File: config.mk
export PLATFORM = ihp-sg13g2
export DESIGN_NAME = sd_block_writer
export DESIGN_NICKNAME = d
export VERILOG_FILES = /design/src/rtl/sd_block_writer.sv
export SDC_FILE = /design/constraint.sdc
export NUM_CORES = 1
export LEC_CHECK = 0
export ABC_AREA = 1
export ABC_CLOCK_PERIOD_IN_PS = 2240
export BUFFER_PORTS_ARGS = -buffer_cell sg13g2_buf_1
export CORE_UTILIZATION = 45
export CTS_CLUSTER_DIAMETER = 200
export DETAILED_ROUTE_END_ITERATION = 8
export GPL_TIMING_DRIVEN = 0
export MAX_ROUTING_LAYER = Metal4
export PLACE_DENSITY = 0.69
export SLEW_MARGIN = 20
export SYNTH_ARGS = -nofsm -noshare
export SYNTH_HDL_FRONTEND = slang
export SYNTH_SLANG_ARGS = --single-unit
File: constraint.sdc
create_clock -name clk -period 2.24 [get_ports clk]
set_clock_uncertainty 0.1 [all_clocks]
set_input_delay 0.336 -clock clk [delete_from_list [all_inputs] [get_ports clk]]
set_output_delay 0.336 -clock clk [all_outputs]
set_load 0.1 [all_outputs]
File: src/rtl/sd_block_writer.sv
// sd_block_writer: streams blocks*512 bytes from a source read port to an SD
// card with CMD25 (multi-block write), driving a shared SPI byte engine.
// Optional feature macro: SD_WR_CRC16_EN. When it is defined, a real
// CRC-16-CCITT is sent after each block. When it is not defined, 0xFF 0xFF is
// sent instead.
module sd_block_writer #(
  parameter logic [15:0] DATA_DIV   = 16'd2,
  parameter logic [7:0]  R1_TRIES   = 8'd16,
  parameter logic [23:0] WAIT_BYTES = 24'd2_000_000
) (
  input  logic        clk,
  input  logic        rst,
  output logic [15:0] spi_div,
  output logic        spi_start,
  output logic [7:0]  spi_mosi,
  input  logic        spi_busy,
  input  logic        spi_done,
  input  logic [7:0]  spi_miso,
  output logic        sd_cs_n,
  input  logic        start,
  input  logic [31:0] lba_start,
  input  logic [31:0] blocks,
  output logic        rd_en,
  output logic [31:0] raddr,
  input  logic [7:0]  rdata,
  output logic        busy,
  output logic        block_done,
  output logic        all_done,
  output logic        error
);

  typedef enum logic [3:0] {
    IDLE, CMD, R1, GAP, TOKEN, FETCH, DATA, CRC, DRESP, BUSYW,
    STOPTOK, STOPGAP, STOPBUSY, TAIL, DONE, ERR
  } state_t;

  // Byte phases: SEND and WAIT drive the SPI handshake. READ and CAPT are
  // used only in DATA, to fetch the next source byte.
  localparam logic [1:0] PH_SEND = 2'd0;
  localparam logic [1:0] PH_WAIT = 2'd1;
  localparam logic [1:0] PH_READ = 2'd2;
  localparam logic [1:0] PH_CAPT = 2'd3;

  state_t      state, state_n;
  logic [1:0]  phase, phase_n;
  logic [23:0] cnt, cnt_n, cnt_inc;
  logic [31:0] lba, lba_n, remaining, remaining_n, raddr_n;
  logic [7:0]  spi_mosi_n, tx_byte;
  logic        spi_start_n, rd_en_n, sd_cs_n_n, busy_n;
  logic        block_done_n, all_done_n, error_n, byte_fin;

`ifdef SD_WR_CRC16_EN
  logic [15:0] crc, crc_n;

  function automatic logic [15:0] crc16_byte(input logic [15:0] c, input logic [7:0] d);
    logic [15:0] r;
    r = c ^ {d, 8'h00};
    for (int i = 0; i < 8; i++)
      r = r[15] ? ({r[14:0], 1'b0} ^ 16'h1021) : {r[14:0], 1'b0};
    return r;
  endfunction
`endif

  assign spi_div = DATA_DIV;
  assign cnt_inc = cnt + 24'd1;

  // Register every piece of state and every output.
  always_ff @(posedge clk) begin
    if (rst) begin
      state      <= IDLE;
      phase      <= PH_SEND;
      cnt        <= '0;
      lba        <= '0;
      remaining  <= '0;
      raddr      <= '0;
      spi_start  <= 1'b0;
      spi_mosi   <= 8'hFF;
      rd_en      <= 1'b0;
      sd_cs_n    <= 1'b1;
      busy       <= 1'b0;
      block_done <= 1'b0;
      all_done   <= 1'b0;
      error      <= 1'b0;
`ifdef SD_WR_CRC16_EN
      crc        <= '0;
`endif
    end else begin
      state      <= state_n;
      phase      <= phase_n;
      cnt        <= cnt_n;
      lba        <= lba_n;
      remaining  <= remaining_n;
      raddr      <= raddr_n;
      spi_start  <= spi_start_n;
      spi_mosi   <= spi_mosi_n;
      rd_en      <= rd_en_n;
      sd_cs_n    <= sd_cs_n_n;
      busy       <= busy_n;
      block_done <= block_done_n;
      all_done   <= all_done_n;
      error      <= error_n;
`ifdef SD_WR_CRC16_EN
      crc        <= crc_n;
`endif
    end
  end

  // Select the byte that the current state puts on MOSI.
  always_comb begin
    tx_byte = 8'hFF;
    case (state)
      CMD: begin
        case (cnt[2:0])
          3'd0:    tx_byte = 8'h59;
          3'd1:    tx_byte = lba[31:24];
          3'd2:    tx_byte = lba[23:16];
          3'd3:    tx_byte = lba[15:8];
          3'd4:    tx_byte = lba[7:0];
          default: tx_byte = 8'hFF;
        endcase
      end
      TOKEN:   tx_byte = 8'hFC;
      DATA:    tx_byte = spi_mosi;
`ifdef SD_WR_CRC16_EN
      CRC:     tx_byte = cnt[0] ? crc[7:0] : crc[15:8];
`endif
      STOPTOK: tx_byte = 8'hFD;
      default: tx_byte = 8'hFF;
    endcase
  end

  // Compute the next state and next outputs. The SPI handshake is shared by
  // every state that transfers a byte.
  always_comb begin
    state_n      = state;
    phase_n      = phase;
    cnt_n        = cnt;
    lba_n        = lba;
    remaining_n  = remaining;
    raddr_n      = raddr;
    spi_start_n  = 1'b0;
    spi_mosi_n   = spi_mosi;
    rd_en_n      = 1'b0;
    sd_cs_n_n    = sd_cs_n;
    busy_n       = busy;
    block_done_n = 1'b0;
    all_done_n   = 1'b0;
    error_n      = error;
    byte_fin     = 1'b0;
`ifdef SD_WR_CRC16_EN
    crc_n        = crc;
`endif

    if (state != IDLE && state != FETCH && state != DONE && state != ERR) begin
      if (phase == PH_SEND && !spi_busy) begin
        spi_start_n = 1'b1;
        spi_mosi_n  = tx_byte;
        phase_n     = PH_WAIT;
      end else if (phase == PH_WAIT && spi_done) begin
        byte_fin = 1'b1;
        phase_n  = PH_SEND;
      end
    end

    case (state)
      IDLE: begin
        if (start && !busy) begin
          if (blocks != 32'd0) begin
            lba_n       = lba_start;
            remaining_n = blocks;
            raddr_n     = '0;
            cnt_n       = '0;
            sd_cs_n_n   = 1'b0;
            busy_n      = 1'b1;
            phase_n     = PH_SEND;
            state_n     = CMD;
          end else begin
            all_done_n = 1'b1;
          end
        end
      end
      CMD: if (byte_fin) begin
        if (cnt == 24'd5) begin
          cnt_n   = '0;
          state_n = R1;
        end else begin
          cnt_n = cnt_inc;
        end
      end
      R1: if (byte_fin) begin
        if (!spi_miso[7]) state_n = (spi_miso == 8'h00) ? GAP : ERR;
        else if (cnt_inc >= {16'd0, R1_TRIES}) state_n = ERR;
        else cnt_n = cnt_inc;
      end
      GAP: if (byte_fin) state_n = TOKEN;
      TOKEN: if (byte_fin) begin
        cnt_n   = '0;
        state_n = FETCH;
`ifdef SD_WR_CRC16_EN
        crc_n   = '0;
`endif
      end
      FETCH: begin
        rd_en_n = 1'b1;
        phase_n = PH_READ;
        state_n = DATA;
      end
      DATA: begin
        if (phase == PH_READ) begin
          raddr_n = raddr + 32'd1;
          phase_n = PH_CAPT;
        end else if (phase == PH_CAPT) begin
          spi_mosi_n = rdata;
          phase_n    = PH_SEND;
`ifdef SD_WR_CRC16_EN
          crc_n      = crc16_byte(crc, rdata);
`endif
        end else if (byte_fin) begin
          if (cnt == 24'd511) begin
            cnt_n   = '0;
            state_n = CRC;
          end else begin
            cnt_n   = cnt_inc;
            state_n = FETCH;
          end
        end
      end
      CRC: if (byte_fin) begin
        if (cnt[0]) begin
          cnt_n   = '0;
          state_n = DRESP;
        end else begin
          cnt_n = cnt_inc;
        end
      end
      DRESP: if (byte_fin) begin
        cnt_n   = '0;
        state_n = ((spi_miso & 8'h1F) == 8'h05) ? BUSYW : ERR;
      end
      BUSYW: if (byte_fin) begin
        if (spi_miso == 8'hFF) begin
          block_done_n = 1'b1;
          remaining_n  = remaining - 32'd1;
          cnt_n        = '0;
          state_n      = (remaining == 32'd1) ? STOPTOK : TOKEN;
        end else if (cnt_inc >= WAIT_BYTES) begin
          state_n = ERR;
        end else begin
          cnt_n = cnt_inc;
        end
      end
      STOPTOK: if (byte_fin) state_n = STOPGAP;
      STOPGAP: if (byte_fin) begin
        cnt_n   = '0;
        state_n = STOPBUSY;
      end
      STOPBUSY: if (byte_fin) begin
        if (spi_miso == 8'hFF) begin
          sd_cs_n_n = 1'b1;
          state_n   = TAIL;
        end else if (cnt_inc >= WAIT_BYTES) begin
          state_n = ERR;
        end else begin
          cnt_n = cnt_inc;
        end
      end
      TAIL: begin
        sd_cs_n_n = 1'b1;
        if (byte_fin) state_n = DONE;
      end
      DONE: begin
        all_done_n = 1'b1;
        busy_n     = 1'b0;
        state_n    = IDLE;
      end
      ERR: begin
        sd_cs_n_n = 1'b1;
        error_n   = 1'b1;
        busy_n    = 1'b0;
      end
      default: state_n = IDLE;
    endcase
  end

endmodule

# After elaboration in Yosys (flattened, before gate mapping)
# Index checks and enable logic that the tools add are counted.
# Widths: inputs -> output; s select.
# word_totals
elab_cells	199
regBits	141
ramBits	0
romBits	0
n_memories	0
latchBits	0
# classes
add_sub_neg	3
magnitude_cmp	2
n_div	0
mul	0
shift	0
n_eq_ne	56
n_reduce_logical	32
muxes	89
n_bitwise	3
# op_table
cell	count
$mux 24	19
$mux 32	7
$pmux 24 s8	1
$pmux 32 s2	2
$mux 4	25
$pmux 4 s15	1
$ne 2x2->1 const B	24
$mux 8	5
$pmux 8 s5	1
$add 32x1->32 const B	1
$eq 32x1->1 const B	1
$eq 4x4->1 const B	8
$pmux 8 s4	1
$reduce_bool 32->1	1
$sub 32x1->32 const B	1
$add 24x1->24 const B	1
$eq 24x3->1 const B	1
$eq 24x9->1 const B	1
$ge 24x21->1 const B	1
$ge 24x5->1 const B	1
$reduce_and 20->1	1
$eq 4x3->1 const B	4
$mux 2	8
$reduce_and 15->1	1
other kinds (35)	68

# Depth between registers and ports, before layout
# Gate-level depths: netlist of run 1.
# depth
ltp_word	9
depth_mapped	28

# Worst setup path after synthesis of run 1
# No wires, ideal clock.
# synth_timing
path_kind	register to register
from	register raddr[1]
to	register raddr[31]
setup_time_ns	0.124
required_time_ns	2.016
period_less_slack_ns	2.785
stages_incl_launch_ff	23
setup_slack_ns	-0.545
t_arrival_ns	2.562
path_cell_list	dfrbpq_1 inv_1 nor3_1 inv_1 nor4_2 nand3_1 nor2_1 inv_1 nor2_1 nand2_1 nor2b_1 inv_2 nor3_1 nand2_2 nor2_1 nand2_2 nor2_1 nand2_2 nor2_1 nand2_1 nor2_1 xnor2_1 nor2_1
# synth_between
elab_chain_len	3
# synth_rtl
element	line	text
start: declaration	24	output logic [31:0] raddr,
start signal: assignment	93	raddr <= raddr_n;
$add 32x1->32	210	raddr_n = raddr + 32'd1;
$mux 32	209	if (phase == PH_READ) begin
$pmux 32 s2	165	case (state)
# Every way passes these cells. The select of a mux whose other input is x is not followed.
# A chain may end at the register's enable or synchronous reset.

# Final worst setup path of run 1
# layout_timing
from	register cnt[0]
to	register cnt[18]
# layout_between
elab_chain_len	6
word_cells_on_any_way	24
classes_between	add/sub: 1; order compare: 2; eq/ne: 3; mux: 17; reduce/logical: 1
# layout_rtl
element	line	text
start: declaration	46	logic [23:0] cnt, cnt_n, cnt_inc;
start signal: assignment	90	cnt <= cnt_n;
$add 24x1->24 / $eq 24x9->1 (equally long branches)	65, 219	
$ge 24x21->1 / $mux 24 (equally long branches)	246, 261, 219	
$mux 24, on equally long branches	246, 261, 218	
$mux 24, on equally long branches	241, 212, 258	
$mux 24, on equally long branches	240, 209, 257	
$pmux 24 s8	165	
# Parallel ways exist; a longest one is shown, timed or not. The select of a mux whose other input is x is not followed.

==> results of run 1 <==
worst paths after layout:
check                start          end  slack [ns]  cells past startpoint
hold reg to reg    lba[12]      lba[12]        0.19                      2
setup reg to reg    cnt[0]      cnt[18]       -0.55                     22
setup / recovery    cnt[0]      cnt[18]       -0.55                     22
hold / removal    rdata[5]  spi_mosi[5]        0.07                      3
cells by family (layout without fill, tap and decap cells):
family,count (synthesis),count (layout),share of synthesized area [%]
flops,141,141,43.7
other cells,2,157,0.0918
compound gates,280,280,16.8
xor+xnor,16,16,1.47
simple gates,525,525,28.0
buf+inv,241,614,9.99
worst register-to-register path, stage by stage (launching register included):
cell and delay [ns]:
dfrbpq_2 0.21, nand2_2 0.08, nor3_2 0.15, nand4_1 0.13, buf_2 0.12, nor3_2 0.14, buf_1 0.12, xnor2_1 0.14
nand3b_1 0.14, nor4_1 0.20, nor2b_2 0.18, nand2_2 0.07, nor2_2 0.07, nand3_1 0.10, nor2b_2 0.08, nand2_2 0.09
nand2_2 0.05, nand3_1 0.13, buf_8 0.13, buf_16 0.08, buf_16 0.08, nand2_2 0.03, a21oi_2 0.05
layout by cell type (no fill, tap or decap), types with 15 or more instances in the layout:
master | synthesis | layout
nand4_1 | 19 | 19
nand2b_1 | 29 | 29
buf_16 | 0 | 22
tiehi | 1 | 142
a21oi_2 | 1 | 19
nor3_2 | 5 | 15
a21oi_1 | 147 | 129
nand2_2 | 18 | 50
dfrbpq_1 | 141 | 115
inv_1 | 163 | 149
buf_1 | 65 | 354
buf_8 | 7 | 40
nand2_1 | 164 | 132
a22oi_1 | 16 | 16
nor3_1 | 39 | 29
o21ai_1 | 100 | 100
dfrbpq_2 | 0 | 26
inv_2 | 2 | 28
nor4_1 | 23 | 21
tielo | 1 | 15
nand3_1 | 72 | 72
nor2_1 | 124 | 93
nor2_2 | 3 | 34
layer usage:
| layer | GRT usage, % | part of all wire (%) |
|---|---|---|
| Metal5 | - | 0 |
| Metal4 | 0.621 | 6.6 |
| Metal3 | 16.7 | 41 |
| Metal2 | 28.1 | 52 |
cell type report:
cell class / count / share of cell area, %
tie: 157 / 5.27
buffer: 72 / 3.24
timing repair buffer: 315 / 11.7
clock inverter: 13 / 0.327
sequential: 141 / 32.2
clock buffer: 49 / 6.96
multi-input combinational: 821 / 35.9
inverter: 165 / 4.42
per-stage QoR:
step           util [%]  cell area, µm²  setup TNS (ns)  hold WS [ns]  worst slack (ns)
5_1_grt            62.3           21600          -20.62        0.0422            -0.719
3_5_place_dp       53.0           18400          -51.59         0.181            -0.789
6_report           62.3           21600          -14.16        0.0711            -0.553
4_1_cts            60.5           21000           -9.74        0.0426            -0.387
2_1_floorplan         -           17100           -4.73         0.166            -0.180
3_3_place_gp       52.0           18000          -36.79         0.178            -0.533
registers in the layout, indices dropped and copies added, names as in the netlist, 2 cells and up:
| register | count |
|---|---|
| cnt | 24 |
| phase | 2 |
| raddr | 32 |
| remaining | 32 |
| spi_mosi | 8 |
| lba | 32 |
| state | 4 |
report_power, final:
part | total (µW) | switching [µW] | internal, µW
Clock | 3090 | 953 | 2130
Combinational | 3960 | 2350 | 1610
Sequential | 4190 | 204 | 3980
Total | 11200 | 3510 | 7720
what timing repair did:
action | CTS | global route
gates resized for setup | 71 | 86
setup endpoints to repair | 72 | 70
setup buffers | 96 | 63
pin swaps | 46 | 53
==> metrics.md, run 1 <==
| Metric | Value |
|---|---|
| Cells along the critical path | nand2_2, nor3_2, nand4_1, buf_2, nor3_2, buf_1, xnor2_1, nand3b_1, nor4_1, nor2b_2, nand2_2, nor2_2, nand3_1, nor2b_2, nand2_2, nand2_2, nand3_1, buf_8, buf_16, buf_16, nand2_2, a21oi_2 |
| CTS Buf Count | 49 |
| Ys Warns | 1 |
| First-pass GRT wire length | 63700 µm |
| Power Total | around 11000 µW |
| Critical path endpoint category | register |
| Port buffer count | 130 |
| 1st-pass router iterations | 4 |
| Main synth FF type | dfrbpq_1 |
| Placed insts | 1535 |
| Post-synth cell types | 33 |
| Nets@finish | 1807 |
| Worst skew pair latency | about 0.37 ns |
| Placer congestion estimate | between 0.6 and 0.7 |
| Hold WC Path Type | in -> reg |
| WS Path Type | reg -> reg |
| CTS Hold Bufs | 0 |
| Crit path buf inv count | 5 |
| Setup-failing EPs final | 29 |
| H-tree depth | 5 |
| Initial antenna violation count | 0 |
| Cell count after synthesis | ~1200 |
| Sequential area share after synthesis | a little over two fifths |
| Max cap viols | 0 |
| Die Area | ~50000 µm² |
| Core area | around 35000 µm² |
| Max-fanout violation count | 1 |
| Layout area overhead | 36.6% |
| Failing checks | max-fanout violations, negative setup slack |
| Initial Util | between 40% and 50% |
| Final Hold Viols | 0 |
| CTS clk-pin slew, worst paths | about 0.030 ns |
| CP most frequent cell | nand2_2 |
| Metal4 WL post-DR | between 2000 and 3000 µm |
| Global route total overflow | 0 |
| P_leak | around 0.93 µW |
| Synth Register Bits | 141 |
| Die H | ~220 µm |
| Placement Rows | slightly below 50 |
| Vias per cell | ~5.7 |
| CP Max Fanout | 8 |
| Sink Count | around 140 |
| Vias in the first global route | roughly 9800 |
| Share of cells above drive strength 1 | ~15% |
| Area of the multi-input gates | roughly 7800 µm² |
| Detail Route Antenna Nets | 0 |
| Boundary Pins | 148 |
| Outcome | finished, violations left |
| CP peak stage delay | 0.21 ns |
| Total track usage | around 15% |
| Worst Slack Setup Final | -0.553 ns |
| Synth cell count leaders | nand2_1, inv_1, a21oi_1, dfrbpq_1, nor2_1 |
| FF+latch area | roughly 7000 µm² |
| Worst slew margin | 72.0% |
| Worst VDD drop | between 0.007 and 0.008 V |
| Fin crit share | 125% |
| CP startpoint kind | register |
| # diodes | 0 |
| Most common cell in the netlist | nand2_1 |
| DRC viols | 0 |
| Critical path required time | about 2.4 ns |
| Detail Placement HPWL | around 30000 µm |
| CTS tree | built |
| Wl on Metal2 | 22400 µm |
| DR WL/cell | 24.7 µm |
| Power per cell area | a little over 500 nW/µm² |
| Post-synth top area cell | dfrbpq_1 |
| Tmin final | around 2.8 ns |
| Tapcells | 0 |
| Yosys top cell area share | 43.7% |
| Chip width | roughly 220 µm |
| RSZ-0062 raised after global routing | yes |
| Fillers | around 1900 |
| Max Freq | between 0.3 and 0.4 GHz |
| Initial detailed-routing violation count | roughly 660 |
| Count of pins over their slew limit | 0 |
| Synthesized area | roughly 16000 µm² |
| Largest net degree at the start of global routing | 17 |
| Worst path top cell family by delay | simple AND/OR/NAND/NOR gates |
| Clock Path Buffers | 3 |
| Tightest Pin Transition | about 0.70 ns |
| Metal3 wire len | 17600 µm |
| Crit path DAT | 2.93 ns |
| Root buffer cell | buf_8 |
| Critical-path top delay cell | dfrbpq_2 |
| Drt total wl | 42900 µm |
| Via count | a little under 10000 |
| Synth top area cells | dfrbpq_1, a21oi_1, nand2_1 |
| Non-Filler Instances | roughly 1700 |
| Mapped Avg Cell Area | 13.1 µm² |
Note: power is estimated with default switching activity, not from simulation.
==> inputs of run 2 (changes only) <==
--- a/config.mk
+++ b/config.mk
@@ -7,13 +7,12 @@
 export LEC_CHECK = 0
 export ABC_AREA = 1
 export ABC_CLOCK_PERIOD_IN_PS = 2240
-export BUFFER_PORTS_ARGS = -buffer_cell sg13g2_buf_1
 export CORE_UTILIZATION = 45
 export CTS_CLUSTER_DIAMETER = 200
 export DETAILED_ROUTE_END_ITERATION = 8
+export DONT_BUFFER_PORTS = 1
 export GPL_TIMING_DRIVEN = 0
 export MAX_ROUTING_LAYER = Metal4
-export PLACE_DENSITY = 0.69
 export SLEW_MARGIN = 20
 export SYNTH_ARGS = -nofsm -noshare
 export SYNTH_HDL_FRONTEND = slang
==> run 2 against run 1 <==
The run still ends with max-fanout violations, negative setup slack unresolved. Register-to-register slack gained 0.08 ns. Sequential share of layout area grew 0.32 points. Power shrank 1.4%. Non-clock buffer count shrank 71. Global-route usage grew 0.22 points. Critical path depth is the same. Flip-flop and latch count is the same. Fmax grew 3.1%. Clock power is essentially flat. First-iteration DRC count shrank 9.9%. Highest routed layer unchanged.
==> metrics.md, run 2 (synthesized netlist as in run 1, its figures left out) <==
| Metric | Value |
|---|---|
| Area of the multi-input gates | between 7000 and 8000 µm² |
| Core area | about 35000 µm² |
| Cells along the critical path | nand2_2, nor3_2, nand4_1, buf_1, buf_1, buf_1, xnor2_1, nand3b_1, nor4_2, nor2b_2, nand2_2, nor2_2, nand3_1, nor2b_1, nand2_2, a21oi_2, buf_8, buf_1, nand2_2, buf_8, nand2_1, a21oi_1 |
| Critical path required time | ~2.4 ns |
| Nets@finish | 1736 |
| # diodes | 0 |
| Max Freq | 0.369 GHz |
| Largest net degree at the start of global routing | 17 |
| FF-to-FF path depth | 22 |
| CP peak stage delay | around 0.20 ns |
| Placer congestion estimate | approximately 0.64 |
| Commonest non-fill, non-tap cells in the layout | buf_1, inv_1, tiehi |
| DRC viols | 0 |
| CTS clk-pin slew, worst paths | 0.03 ns |
| Failing checks | max-fanout violations, negative setup slack |
| Tmin final | 2.71 ns |
| Placed insts | roughly 1400 |
| Critical path endpoint category | register |
| Highest metal used | Metal4 |
| CP Max Fanout | 8 |
| Hold WC Path Type | in -> reg |
| Fillers | 1849 |
| Switching Share | between 30% and 40% |
| Hold endpoint | lba[8] |
| Initial detailed-routing violation count | about 590 |
| Most common cell after layout, fill and taps aside | buf_1 |
| Crit path buf inv count | 6 |
| First-pass GRT wire length | approximately 64000 µm |
| Chip width | ~220 µm |
| Sequential share of power | around two fifths |
| Critical-path top delay cell | dfrbpq_2 |
| WHS Path Cells | 2 |
| Via count | ~9700 |
| Drt total wl | 42200 µm |
| Setup-failing EPs final | 37 |
| CTS tree | built |
| Power per cell area | around 520 nW/µm² |
| Worst path top cell family by delay | simple AND/OR/NAND/NOR gates |
| Final core utilization | approximately 62% |
| Cell Int Power | about 7700 µW |
| Port buffer count | 0 |
| Worst slew margin | 70.6% |
| H-tree depth | 5 |
| Hold wc startpoint | lba_start[8] |
| Sink Count | between 100 and 150 |
| RSZ-0062 raised after global routing | yes |
| Non-Filler Instances | 1662 |
| CP startpoint kind | register |
| Outcome | finished, violations left |
| Clock Path Buffers | 3 |
| Part of the power in combinational logic | 31.7% |
| FF+latch area | about 7000 µm² |
| Initial antenna violation count | 0 |
| Setup TNS | -13.43 ns |
| Metal4 WL post-DR | 2260 µm |
| Max-fanout violation count | 1 |
| Detail Placement HPWL | ~30000 µm |
| Die Area | 49500 µm² |
| R2r endpoint | cnt[3] |
| Clock Power Share | 28.0% |
| Max cap viols | 0 |
| Reg2reg setup slack | -0.47 ns |
| Total track usage | around 15% |
| Root buffer cell | buf_8 |
| Metal3 wire len | 17600 µm |
| Top flop regs | lba: 32 flops, raddr: 32 flops, remaining: 32 flops |
| Initial Util | a little under half |
| Die H | between 200 and 250 µm |
| Share of cells above drive strength 1 | 15.4% |
| Fin crit share | 121% |
| WS Path Type | reg -> reg |
| Tapcells | 0 |
| Worst Slack Setup Final | -0.469 ns |
| Global route total overflow | 0 |
| P_leak | 0.958 µW |
| CTS Buf Count | a little under 50 |
| Count of pins over their slew limit | 0 |
| Final Hold Viols | 0 |
| Boundary Pins | 148 |
| Tightest Pin Transition | 0.737 ns |
| Worst VDD drop | roughly 0.012 V |
| Worst skew pair latency | approximately 0.38 ns |
| Wl on Metal2 | about 22000 µm |
| Vias per cell | 5.81 |
| Layout area overhead | 35.3% |
| Placement Rows | 49 |
| NetSw | 3390 µW |
| Vias in the first global route | slightly below 10000 |
| Crit path DAT | about 2.9 ns |
| 1st-pass router iterations | 4 |
| Worst r2r src | cnt[1] |
| DR WL/cell | 25.4 µm |
| Detail Route Antenna Nets | 0 |
==> run 2: timing repair <==
| action | in CTS | in global routing |
|---|---|---|
| pin swaps | 45 | 47 |
| cloned | 0 | 0 |
| setup endpoints to repair | 79 | 79 |
| hold buffers | 32 | 4 |
| setup buffers | 177 | 135 |
| gates resized for setup | 77 | 76 |
| hold endpoints to repair | 32 | 4 |
==> run 2: area by class of cell <==
type,instances,share of cell area [%]
sequential,141,32.5
clock inverter,13,0.331
inverter,165,4.47
multi-input combinational,821,36.0
tie,157,5.33
timing repair buffer,244,11.0
buffer,72,3.31
clock buffer,49,7.03
==> run 2: power by group through the flow <==
stage	clock (µW)	sequential [µW]	combinational (µW)
after global placement	0	4450	2550
after CTS	3120	4440	3260
after detailed placement	0	4460	2680
after floorplan	0	4380	2010
after global routing	3250	4490	3810
final	3100	4450	3510
==> run 2: stage by stage <==
step	area, µm²	total power (µW)	setup WS (ns)	hold slack [ns]
after CTS	21100	10800	-0.367	0.000154
after global routing	21400	11600	-0.669	0.00395
final	21400	11100	-0.469	0.0249
after floorplan	17100	6390	-0.180	0.166
after global placement	17100	7000	-0.550	0.177
after detailed placement	17400	7140	-0.817	0.182
==> run 2: how the worst max path moves through the flow <==
stage / start / endpoint / slack, ns / cells past startpoint
2_1_floorplan: cnt[1] / cnt[13] / -0.18 / 18
3_3_place_gp: cnt[1] / cnt[3] / -0.55 / 18
3_5_place_dp: cnt[1] / cnt[21] / -0.82 / 23
4_1_cts: cnt[0] / cnt[21] / -0.37 / 21
5_1_grt: cnt[1] / cnt[21] / -0.67 / 23
6_report: cnt[1] / cnt[3] / -0.47 / 22
==> run 2: routing by layer <==
layer	global-route usage, %	up-vias
Metal1	-	4831
Metal2	28.6	4457
Metal3	17.0	366
Metal4	0.550	0
Metal5	-	-
